### config.mk
export PLATFORM = asap7
export DESIGN_NAME = serial_tx
export DESIGN_NICKNAME = d
export VERILOG_FILES = /design/src/rtl/serial_pkg.sv /design/src/rtl/bit_timer.sv /design/src/rtl/serial_tx.sv
export SDC_FILE = /design/constraint.sdc
export NUM_CORES = 1
export LEC_CHECK = 0
export ABC_AREA = 1
export BUFFER_PORTS_ARGS = -buffer_cell BUFx2_ASAP7_75t_R
export CORE_MARGIN = 1.5
export CORE_UTILIZATION = 45
export CORNER = WC
export CTS_CLUSTER_SIZE = 24
export DETAILED_ROUTE_END_ITERATION = 12
export HOLD_SLACK_MARGIN = 10.0
export REMOVE_ABC_BUFFERS = 1
export SYNTH_ARGS = -nofsm -noshare
export SYNTH_HDL_FRONTEND = slang
export SYNTH_SLANG_ARGS = --single-unit
### constraint.sdc
# times in ps, capacitances in fF
create_clock -name clk -period 420 [get_ports clk]
set_input_delay 21 -clock clk [delete_from_list [all_inputs] [get_ports clk]]
set_output_delay 21 -clock clk [all_outputs]
set_load 5 [all_outputs]
### src/rtl/serial_pkg.sv
// Shared definitions for the serial transmitter and its future receiver.
package serial_pkg;

  // Frame sequencer states
  typedef enum logic [2:0] {
    ST_IDLE   = 3'd0,
    ST_START  = 3'd1,
    ST_DATA   = 3'd2,
    ST_PARITY = 3'd3,
    ST_STOP   = 3'd4
  } tx_state_t;

  localparam int DEF_DATA_W  = 8;
  localparam int DEF_BIT_DIV = 4;
  // Bit-period counter width; covers the full legal divider range up to 255.
  localparam int TIMER_W     = 8;

  // Clock cycles occupied by one frame: start + data + optional parity + stop.
  function automatic int frame_cycles(int data_w, int bit_div, int parity_en);
    return (data_w + 2 + parity_en) * bit_div;
  endfunction

endpackage

### src/rtl/bit_timer.sv
// Bit-period down-counter: tick marks the last cycle of a bit period.
// A load restarts the period, so the bit in flight lasts exactly DIV cycles.
module bit_timer
  import serial_pkg::*;
#(
  parameter int DIV = DEF_BIT_DIV
) (
  input  logic clk,
  input  logic CLRN,
  input  logic load,
  output logic tick
);

  logic [TIMER_W-1:0] r_cnt;

  // Reload on bit boundaries, otherwise count down and park at zero.
  always_ff @(posedge clk or negedge CLRN) begin
    if (!CLRN)             r_cnt <= '0;
    else if (load)         r_cnt <= TIMER_W'(DIV - 1);
    else if (r_cnt != '0)  r_cnt <= r_cnt - 1'b1;
  end

  assign tick = (r_cnt == '0);

endmodule

### src/rtl/serial_tx.sv
// Serial transmitter: start bit, DATA_W bits LSB first, optional even
// parity, stop bit. tx_line is registered and idles high.
module serial_tx
  import serial_pkg::*;
#(
  parameter int DATA_W    = DEF_DATA_W,
  parameter int BIT_DIV   = DEF_BIT_DIV,
  parameter int PARITY_EN = 1
) (
  input  logic              clk,
  input  logic              CLRN,
  input  logic [DATA_W-1:0] tx_data,
  input  logic              tx_valid,
  output logic              tx_ready,
  output logic              tx_line,
  output logic              busy,
  output logic              done
);

  localparam int CNT_W = $clog2(DATA_W + 1);

  tx_state_t         r_state, w_state_nxt;
  logic [DATA_W-1:0] r_shift;
  logic [DATA_W-1:0] w_shift_nxt;
  logic [CNT_W-1:0]  r_bit_cnt;
  logic              r_parity;
  logic              r_line;
  logic              w_accept;
  logic              w_tick;
  logic              w_load;
  logic              w_last_bit;
  logic              w_par_bit;

  assign tx_ready    = (r_state == ST_IDLE);
  assign busy        = ~tx_ready;
  assign w_accept    = tx_valid & tx_ready;
  assign done        = (r_state == ST_STOP) & w_tick;
  assign w_load      = w_accept | (busy & w_tick);
  assign w_last_bit  = (r_bit_cnt == CNT_W'(DATA_W - 1));
  assign w_shift_nxt = r_shift >> 1;
  // After the last data bit the line carries parity, or goes straight to stop.
  assign w_par_bit   = (PARITY_EN != 0) ? r_parity : 1'b1;
  assign tx_line     = r_line;

  bit_timer #(.DIV(BIT_DIV)) u_bit_timer (
    .clk  (clk),
    .CLRN (CLRN),
    .load (w_load),
    .tick (w_tick)
  );

  // State register
  always_ff @(posedge clk or negedge CLRN) begin
    if (!CLRN) r_state <= ST_IDLE;
    else       r_state <= w_state_nxt;
  end

  // Next-state logic: every non-idle state lasts one bit time (one tick)
  always_comb begin
    w_state_nxt = r_state;
    unique case (r_state)
      ST_IDLE:   if (w_accept) w_state_nxt = ST_START;
      ST_START:  if (w_tick)   w_state_nxt = ST_DATA;
      ST_DATA:   if (w_tick && w_last_bit)
                   w_state_nxt = (PARITY_EN != 0) ? ST_PARITY : ST_STOP;
      ST_PARITY: if (w_tick)   w_state_nxt = ST_STOP;
      ST_STOP:   if (w_tick)   w_state_nxt = ST_IDLE;
      default:                 w_state_nxt = ST_IDLE;
    endcase
  end

  // Datapath: latch word on accept, drive the line with the bit of the
  // state being entered so tx_line stays a plain register output.
  always_ff @(posedge clk or negedge CLRN) begin
    if (!CLRN) begin
      r_shift   <= '0;
      r_bit_cnt <= '0;
      r_parity  <= 1'b0;
      r_line    <= 1'b1;
    end else if (w_accept) begin
      r_shift   <= tx_data;
      r_bit_cnt <= '0;
      r_parity  <= ^tx_data;
      r_line    <= 1'b0;
    end else if (busy && w_tick) begin
      unique case (r_state)
        ST_START: r_line <= r_shift[0];
        ST_DATA: begin
          r_shift   <= w_shift_nxt;
          r_bit_cnt <= r_bit_cnt + 1'b1;
          r_line    <= w_last_bit ? w_par_bit : w_shift_nxt[0];
        end
        ST_PARITY: r_line <= 1'b1;
        ST_STOP:   r_line <= 1'b1;
        default:   r_line <= 1'b1;
      endcase
    end
  end

endmodule
==> summary.md, run 1 <==
| Metric | Value |
|---|---|
| Fillers | 288 |
| Vias per cell | 5.69 |
| Die X | 10.3 µm |
| Largest net degree at the start of global routing | 25 |
| Placed cell area | 27.7 µm² |
| Fmax | 2480 MHz |
| Reg2reg path depth | 8 |
| Clock root buffer | BUFx2 |
| Total GRT Usage | 4.74% |
| Vias in the first global route | 1544 |
| Max Root-Sink Buffers | 2 |
| Initial Utilization | 47.1% |
| Routed M2 length | 160 µm |
| Final period util | 95.9% |
| Final setup viols | 0 |
| Setup crit start kind | flop |
| Final HPWL DP | 298 µm |
| Yosys top cell area share | 39.6% |
| Core Box Area | 50.8 µm² |
| Worst-margin pin slew | 165 ps |
| Worst-Skew Late Latency | 74 ps |
| Sequential area share after synthesis | 39.6% |
| Synth area leaders | DFFASRHQNx1, OAI21x1, XOR2x2, NOR2x1, NAND2x1 |
| Setup TNS | 0 ps |
| # rows | 26 |
| Worst-path fanout max | 3 |
| CP Class | reg2out |
| Post-synthesis compound-gate area fraction | 21.5% |
| Worst Hold Depth | 5 |
| Seq cells post-synth | 25 |
| Avg Inst Size Synth | 0.148 µm² |
| CTS buffer count | 3 |
| Crit path time final | 403 ps |
| Drt drc | 0 |
| Levels on crit path | 6 |
| Buf+Inv Stages, Crit Path | 2 |
| Top delay family on crit path | simple AND/OR/NAND/NOR gates |
| Critical path endpoint category | output port |
| DRT iter0 DRCs | 19 |
| Number of diodes | 0 |
| TritonCTS sink count | 25 |
| Final instance area | 30.2 µm² |
| Netlist cell types | 26 |
| Clock skew | 7.68 ps |
| Post-route ant nets | 0 |
| CTS tree | done |
| Total gr overflow | 0 |
| Post-Syn Area | 23.9 µm² |
| Final Wtd Congestion | 0.515 |
| Crit path cell chain | NAND2x1 -> NOR2x2 -> BUFx6f -> AND2x4 -> AND4x1 -> BUFx3 |
| XOR/XNOR share of the synthesized area | 8.04% |
| Pleak | 290 nW |
| Simple-gate share of the synthesized area | 25.5% |
| Relative slew slack | 48.4% |
| Routed wire per std cell | 1.42 µm |
| First-pass GRT wire length | 676 µm |
| Post-synth top area cell | DFFASRHQNx1 |
| CP peak stage delay | 115 ps |
| DR WL M4 | 19 µm |
| Post-Synthesis Cells | 162 |
| Fin. max-slew vios | 0 |
| VDD IR max | 2250 µV |
| PortBufs | 14 |
| Hold Crit Class | in2reg |
| Area share of fa/ha/maj cells after synthesis | 0% |
| Final hold vios | 0 |
| Area Growth Syn to Fin | 26.3% |
| Multi-input logic area | 13.3 µm² |
| Worst Path Arrival | 382 ps |
| DR WL M3 | 215 µm |
| # nets final | 245 |
| H-Tree Level Count | 1 |
| 1st-pass router iterations | 2 |
| Max-Cap Viols | 0 |
| Status | complete, no violations |
| Worst Path Required | 399 ps |
| Ys Warns | 1 |
| Flip-flop and latch area | 9.48 µm² |
| Largest family of logic cells by synthesized area | simple AND/OR/NAND/NOR gates |
| Slowest CP cell | DFFASRHQNx1 |
| Die Footprint | 106 µm² |
| PD cells | 10700 nW/µm² |
| Routed wire length | 405 µm |
| IO Pins | 15 |
| Layout cell share with drive strength beyond 1 | 35.2% |
| Clock slew at reported path FFs | 67 ps |
| Routed via count | 1621 |
| Chip Height | 10.3 µm |
[worst paths after layout]
kind | from | to | slack [ps]
max | u_bit_timer.r_cnt[3] | done | 17
min | tx_data[6] | r_shift[6] | 16
max reg2reg | u_bit_timer.r_cnt[3] | r_state[2] | 18
min reg2reg | r_bit_cnt[2] | r_bit_cnt[2] | 81
max in group asynchronous | CLRN | r_shift[1] | 295
min in group asynchronous | CLRN | tx_line | 26
[through the flow]
step	std cells	power, mW	util, %	setup WS [ps]	hold slack, ps
2_1_floorplan	180	0.252	-	-96.2	-21.8
3_3_place_gp	255	0.282	54.6	25.9	60.6
3_5_place_dp	255	0.284	54.6	24.1	60.7
4_1_cts	281	0.316	58.4	0.694	15.3
5_1_grt	285	0.338	59.5	-0.146	14.0
6_report	285	0.323	59.5	17.2	16.1
[where the power goes]
| group | internal, mW | switching, mW |
|---|---|---|
| logic | 0.0854 | 0.113 |
| registers | 0.0804 | 0.0203 |
| clock network | 0.00759 | 0.0166 |
[logic make-up after synthesis]
| family | Yosys count |
|---|---|
| flops | 25 |
| simple gates | 59 |
| xor+xnor | 12 |
| other cells | 1 |
| buf+inv | 21 |
| compound gates | 44 |
[synth_stat cells]
cell type    instances
XOR2x2              10
AOI221x1             1
AND3x1               9
NOR2x2               2
NOR2x1              17
TIEHIx1              1
AO21x1               4
OR3x1                1
NOR3x1               1
OAI21x1             25
AND2x2               3
NAND2x2              4
BUFx6f               1
AND4x1               1
DFFASRHQNx1         25
BUFx2                4
INVx1               11
XNOR2x2              2
NAND3x1              7
INVx2                4
BUFx3                1
NAND2x1             14
AOI211x1             1
AOI21x1             10
OA211x2              2
OA21x2               1
[flip-flops by register name, indices dropped and copies added, names as in the netlist]
| name | flops |
|---|---|
| r_shift | 8 |
| r_parity | 1 |
| u_bit_timer.r_cnt | 8 |
| tx_line | 1 |
| r_bit_cnt | 4 |
| r_state | 3 |
[cells in the final DEF (no fill, tap or decap), types with 2 or more instances in the layout]
cell type / Yosys / layout
AO21x1: 4 / 4
BUFx2: 4 / 47
AOI21x1: 10 / 10
NAND2x2: 4 / 4
AND2x2: 3 / 2
AND3x1: 9 / 9
NOR2x2: 2 / 3
BUFx3: 1 / 3
NAND2x1: 14 / 14
BUFx6f: 1 / 3
DFFASRHQNx1: 25 / 25
INVx2: 4 / 4
OA211x2: 2 / 2
OAI21x1: 25 / 25
INVx1: 11 / 11
XOR2x2: 10 / 10
XNOR2x2: 2 / 2
NAND3x1: 7 / 7
TIEHIx1: 1 / 25
NOR2x1: 17 / 16
[cell type report]
class | count | area share, %
tie cells | 25 | 3.62
multi-input cells | 115 | 44.0
clock buffers | 4 | 0.965
inverters | 15 | 2.36
flip-flops and latches | 25 | 31.4
repair buffers | 49 | 12.7
well taps | 52 | 5.02
[layer usage]
layer  GRT usage, %  vias to the layer above  part of all wire (%)
M6                0                        0                     0
M2             10.1                      914                    40
M3             10.1                       46                    53
M7                0                        -                     0
M1                -                      649                     -
M4             1.19                       12                   4.7
M5             1.42                        0                   2.5
[tightest hold or removal path, delay by kind of cell]
family                 cells  cell delay (ps)
AOI/OAI and AO/OA          2               29
buffers and inverters      2               51
and+or+nand+nor            1               25
[what timing repair did]
action                                 CTS  global route
resized for setup                        2             5
endpoints found under the hold margin   35             0
pin swaps                                1             3
setup endpoints to repair                1             7
setup buffers                            6             4
hold buffers                            16             0
Power figures use the tool's default switching activity.
==> run 2: changes to the inputs <==
--- a/config.mk
+++ b/config.mk
@@ -13,6 +13,7 @@
 export CTS_CLUSTER_SIZE = 24
 export DETAILED_ROUTE_END_ITERATION = 12
 export HOLD_SLACK_MARGIN = 10.0
+export PLACE_DENSITY = 0.72
 export REMOVE_ABC_BUFFERS = 1
 export SYNTH_ARGS = -nofsm -noshare
 export SYNTH_HDL_FRONTEND = slang
==> run 2 against run 1 <==
  * Maximum frequency shrank 0.86%
  * Critical path depth is 2 lower
  * Worst setup slack worse by 3.5 ps
  * Sequential share of layout area rose by 0.55 points
  * Via count rose by 2.9%
  * Core utilization shrank 1.0 points
  * Largest power group unchanged
  * Clock power increased by 4%
  * Count of clock-buffer cells in the layout down 1
==> summary.md, run 2 (synthesis gave the netlist of run 1 again) <==
| Metric | Value |
|---|---|
| Clock slew at reported path FFs | 76 ps |
| CP Class | reg2out |
| Post-route ant nets | 0 |
| TritonCTS sink count | 25 |
| Hold Crit Class | in2reg |
| IO Pins | 15 |
| Max-Cap Viols | 0 |
| Number of diodes | 0 |
| Chip Height | 10.3 µm |
| Drt drc | 0 |
| Fmax | 2460 MHz |
| Worst Hold Depth | 5 |
| Worst Path Required | 399 ps |
| Critical path endpoint category | output port |
| DP Worst Slack | 17.6 ps |
| Core Box Area | 50.8 µm² |
| Final hold vios | 0 |
| Setup crit start kind | flop |
| Total GRT Usage | 4.91% |
| Die Footprint | 106 µm² |
| Pleak | 274 nW |
| Area Growth Syn to Fin | 24.1% |
| Final HPWL DP | 321 µm |
| PortBufs | 14 |
| H-Tree Level Count | 1 |
| Initial Utilization | 47.1% |
| Final Wtd Congestion | 0.531 |
| Crit path time final | 406 ps |
| Routed wire length | 415 µm |
| Final setup viols | 0 |
| Total gr overflow | 0 |
| Clock skew | 10.3 ps |
| # rows | 26 |
| Seq pwr share | 31.4% |
| Vias in the first global route | 1594 |
| Worst-margin pin slew | 171 ps |
| Psw | 153 µW |
| Internal Power | 168 µW |
| Vias per cell | 5.94 |
| Clock root buffer | BUFx2 |
| First-pass GRT wire length | 709 µm |
| Status | complete, no violations |
| Largest regs | r_shift x8, u_bit_timer.r_cnt x8, r_bit_cnt x4 |
| Routed wire per std cell | 1.48 µm |
| Die X | 10.3 µm |
| Relative slew slack | 46.7% |
| Clk pwr share | 7.9% |
| Final worst setup slack | 13.7 ps |
| VDD IR max | 2350 µV |
| Most common library cell in the layout ignoring fill and taps | BUFx2 |
| Worst-path fanout max | 10 |
| PD cells | 10800 nW/µm² |
| Worst Path Arrival | 385 ps |
| Fin. max-slew vios | 0 |
| Max Root-Sink Buffers | 2 |
| Final hold slack | 12.1 ps |
| DRT iter0 DRCs | 26 |
| RSZ-0062 raised after global routing | false |
| CTS tree | done |
| Most frequent cells in the layout | BUFx2, OAI21x1, DFFASRHQNx1, TIEHIx1, NOR2x1 |
| Largest net degree at the start of global routing | 26 |
| Routed via count | 1668 |
| # nets final | 241 |
| CTS buffer count | 3 |
| Layout cell share with drive strength beyond 1 | 34.1% |
| Switching share of power | 47.6% |
| Flop-to-flop setup slack | 24 ps |
| Worst-Skew Late Latency | 78 ps |
| 1st-pass router iterations | 2 |
| Reg2reg path depth | 7 |
| Final period util | 96.7% |
| Combinational share of power | 60.7% |
## run 2: metrics by stage
stage	power (mW)	area (µm²)	TNS (ps)	utilization (%)	cells
6_report	0.321	29.7	0	58.5	281
5_1_grt	0.333	29.7	0	58.5	281
4_1_cts	0.314	29.2	-1.92	57.5	276
3_5_place_dp	0.283	27.5	0	54.2	253
3_3_place_gp	0.278	27.5	0	54.2	253
2_1_floorplan	0.252	24.5	-801	-	180
## run 2: worst max-delay path, cell delays in order, from the launching register on
cell         delay (ps)
DFFASRHQNx1         122
NAND2x2              47
NOR2x2               32
BUFx2                54
BUFx2                52
## run 2: path summary, 6_finish.rpt
check / startpoint / endpoint
worst max-delay path: r_state[2] / tx_ready
worst min-delay path: tx_data[6] / r_shift[6]
worst max register to register: u_bit_timer.r_cnt[1] / r_bit_cnt[0]
worst min register to register: r_bit_cnt[2] / r_bit_cnt[2]
max in group asynchronous: CLRN / tx_line
min in group asynchronous: CLRN / r_shift[3]
## run 2: layout make-up
class                           instances  area [µm²]
Fill cell                             273        21.1
Inverter                               15       0.714
Clock buffer                            3       0.219
Tie cell                               25        1.09
Clock inverter                          1      0.0875
Tap cell                               52        1.52
Timing Repair Buffer                   45        3.30
Multi-Input combinational cell        115        13.3
Sequential cell                        25        9.48
## run 2: metal layers
metal,wire length [µm],global-route usage [%]
M2,160,10.8
M3,222,10.4
M4,20,0.967
M5,12,1.54
M6,0,0
M7,0,0
## run 2: power groups by stage
stage / Combinational [mW] / Sequential [mW] / Clock, mW
finish: 0.195 / 0.101 / 0.0252
global route: 0.204 / 0.102 / 0.0265
global placement: 0.174 / 0.105 / 0
floorplan: 0.148 / 0.104 / 0
detailed placement: 0.177 / 0.106 / 0
CTS: 0.188 / 0.101 / 0.0252
## run 2: repair_timing
action	4_1_cts	5_1_grt
setup buffers	6	5
gates resized for setup	0	2
pin swaps	1	2
hold buffers	13	0
endpoints found under the setup margin	2	1
endpoints found under the hold margin	35	0
==> run 3: changes to the inputs <==
--- a/config.mk
+++ b/config.mk
@@ -8,12 +8,12 @@
 export ABC_AREA = 1
 export BUFFER_PORTS_ARGS = -buffer_cell BUFx2_ASAP7_75t_R
 export CORE_MARGIN = 1.5
-export CORE_UTILIZATION = 45
+export CORE_UTILIZATION = 30
 export CORNER = WC
 export CTS_CLUSTER_SIZE = 24
 export DETAILED_ROUTE_END_ITERATION = 12
 export HOLD_SLACK_MARGIN = 10.0
-export PLACE_DENSITY = 0.72
+export PLACE_DENSITY = 0.55
 export REMOVE_ABC_BUFFERS = 1
 export SYNTH_ARGS = -nofsm -noshare
 export SYNTH_HDL_FRONTEND = slang
==> run 3 against run 2 <==
  * Count of clock-buffer cells in the layout is 1 higher
  * Design area increased by 2.0%
  * Global-route usage fell by 0.98 points
  * Routed wire length is 2.7% higher
  * Clock skew down 2.3 ps
  * First-iteration DRC count rose by 31%
  * Critical endpoint is now done
  * Largest cell class unchanged
  * Largest power group unchanged
==> summary.md, run 3 (synthesis gave the netlist of run 1 again) <==
| Metric | Value |
|---|---|
| Clock slew at reported path FFs | 68 ps |
| Vias in the first global route | 1572 |
| Critical path endpoint category | output port |
| CP peak stage delay | 120 ps |
| Combinational share of power | 59.5% |
| PortBufs | 14 |
| Worst-margin pin slew | 170 ps |
| Initial Utilization | 31.1% |
| Status | complete, no violations |
| Layout cell share with drive strength beyond 1 | 34.2% |
| Slowest CP cell | DFFASRHQNx1 |
| Psw | 147 µW |
| Max-Cap Viols | 0 |
| Final hold vios | 0 |
| IO Pins | 15 |
| Relative slew slack | 46.9% |
| # rows | 32 |
| Worst Path Required | 399 ps |
| Seq pwr share | 31.0% |
| Hold Crit Class | in2reg |
| 1st-pass router iterations | 2 |
| CTS tree | done |
| Vias per cell | 5.41 |
| Final worst setup slack | 18.5 ps |
| Most frequent cells in the layout | BUFx2, OAI21x1, DFFASRHQNx1, TIEHIx1, NOR2x1 |
| Most common library cell in the layout ignoring fill and taps | BUFx2 |
| Max Root-Sink Buffers | 2 |
| Clock skew | 8.03 ps |
| Clock root buffer | BUFx2 |
| Routed via count | 1596 |
| Worst Path Arrival | 380 ps |
| Area Growth Syn to Fin | 26.6% |
| Crit path time final | 401 ps |
| Fin. max-slew vios | 0 |
| Worst-path fanout max | 7 |
| Pleak | 279 nW |
| H-Tree Level Count | 1 |
| Core Box Area | 77.0 µm² |
| Setup crit start kind | flop |
| Clk pwr share | 9.5% |
| Final Wtd Congestion | 0.534 |
| Setup TNS | 0 ps |
| PD cells | 10600 nW/µm² |
| Total GRT Usage | 3.94% |
| DP Worst Slack | 20.6 ps |
| TritonCTS sink count | 25 |
| Fmax | 2490 MHz |
| Switching share of power | 45.7% |
| Number of diodes | 0 |
| Largest net degree at the start of global routing | 25 |
| Worst-Skew Late Latency | 76 ps |
| Internal Power | 175 µW |
| Largest regs | r_shift x8, u_bit_timer.r_cnt x8, r_bit_cnt x4 |
| CP Class | reg2out |
| Chip Height | 11.9 µm |
| Routed wire per std cell | 1.44 µm |
| Crit path cell chain | NAND2x2 -> NOR2x2 -> AND2x4 -> AND4x1 -> BUFx3 |
| First-pass GRT wire length | 722 µm |
| Final HPWL DP | 307 µm |
| Total gr overflow | 0 |
| CTS buffer count | 3 |
| Routed wire length | 426 µm |
| DRT iter0 DRCs | 34 |
| Drt drc | 0 |
| Final period util | 95.6% |
| Die Footprint | 142 µm² |
| Post-route ant nets | 0 |
| # nets final | 243 |
| Final setup viols | 0 |
| Finished Core Util | 39.4% |
| VDD IR max | 2800 µV |
| Die X | 11.9 µm |
==> run 3: changes by cell type in the layout (fill, tap and decap cells not counted), sizes merged <==
| cell | delta |
|---|---|
| BUF | +3 |
| INV | -1 |
==> run 3: worst max-delay path, delay by kind of cell, from the launching register on <==
| family | cells | cell delay (ps) |
|---|---|---|
| buffers and inverters | 1 | 35 |
| flip-flops | 1 | 120 |
| AND/OR/NAND/NOR | 4 | 148 |
==> run 3: cell type report <==
type	count	area, µm²
clock buffer	4	0.423
tap	64	1.87
timing repair buffer	47	3.48
tie	25	1.09
inverter	15	0.714
fill	392	46.7
multi-input combinational	115	13.2
sequential	25	9.48
==> run 3: what timing repair did <==
| action | 4_1_cts | 5_1_grt |
|---|---|---|
| setup endpoints to repair | 2 | 2 |
| endpoints found under the hold margin | 35 | 0 |
| pin swaps | 0 | 2 |
| gates resized for setup | 1 | 1 |
| hold buffers | 16 | 0 |
| setup buffers | 6 | 4 |
==> run 3: power by group through the flow <==
stage	combinational, mW	clock [mW]	sequential (mW)
floorplan	0.148	0	0.104
global placement	0.176	0	0.106
detailed placement	0.176	0	0.106
CTS	0.188	0.0317	0.100
global route	0.203	0.0333	0.102
finish	0.192	0.0305	0.0998
==> run 3: metrics by stage <==
step	instances	total power [mW]	area, µm²	hold WS [ps]
CTS	291	0.320	29.9	14.4
finish	295	0.322	30.3	18.0
global placement	266	0.281	28.0	64.0
floorplan	180	0.252	24.5	-21.8
global route	295	0.338	30.3	12.9
detailed placement	266	0.282	28.0	63.9
==> run 3: worst paths after layout <==
kind	startpoint	endpoint	depth (start not counted)	slack [ps]
worst max register to register	u_bit_timer.r_cnt[1]	r_bit_cnt[3]	7	22
worst min register to register	r_bit_cnt[2]	r_bit_cnt[2]	1	80
max in group asynchronous	CLRN	r_shift[6]	6	293
min in group asynchronous	CLRN	tx_line	6	31
worst max-delay path	u_bit_timer.r_cnt[1]	done	5	19
worst min-delay path	tx_data[0]	r_shift[0]	5	18
==> run 3: layer usage <==
| layer | vias to the layer above | wire, µm | GRT usage [%] |
|---|---|---|---|
| M2 | 912 | 183 | 8.89 |
| M1 | 645 | - | - |
| M3 | 35 | 211 | 8.06 |
| M4 | 4 | 26 | 1.60 |
| M5 | 0 | 4 | 0.501 |
| M7 | - | 0 | 0 |
| M6 | 0 | 0 | 0 |
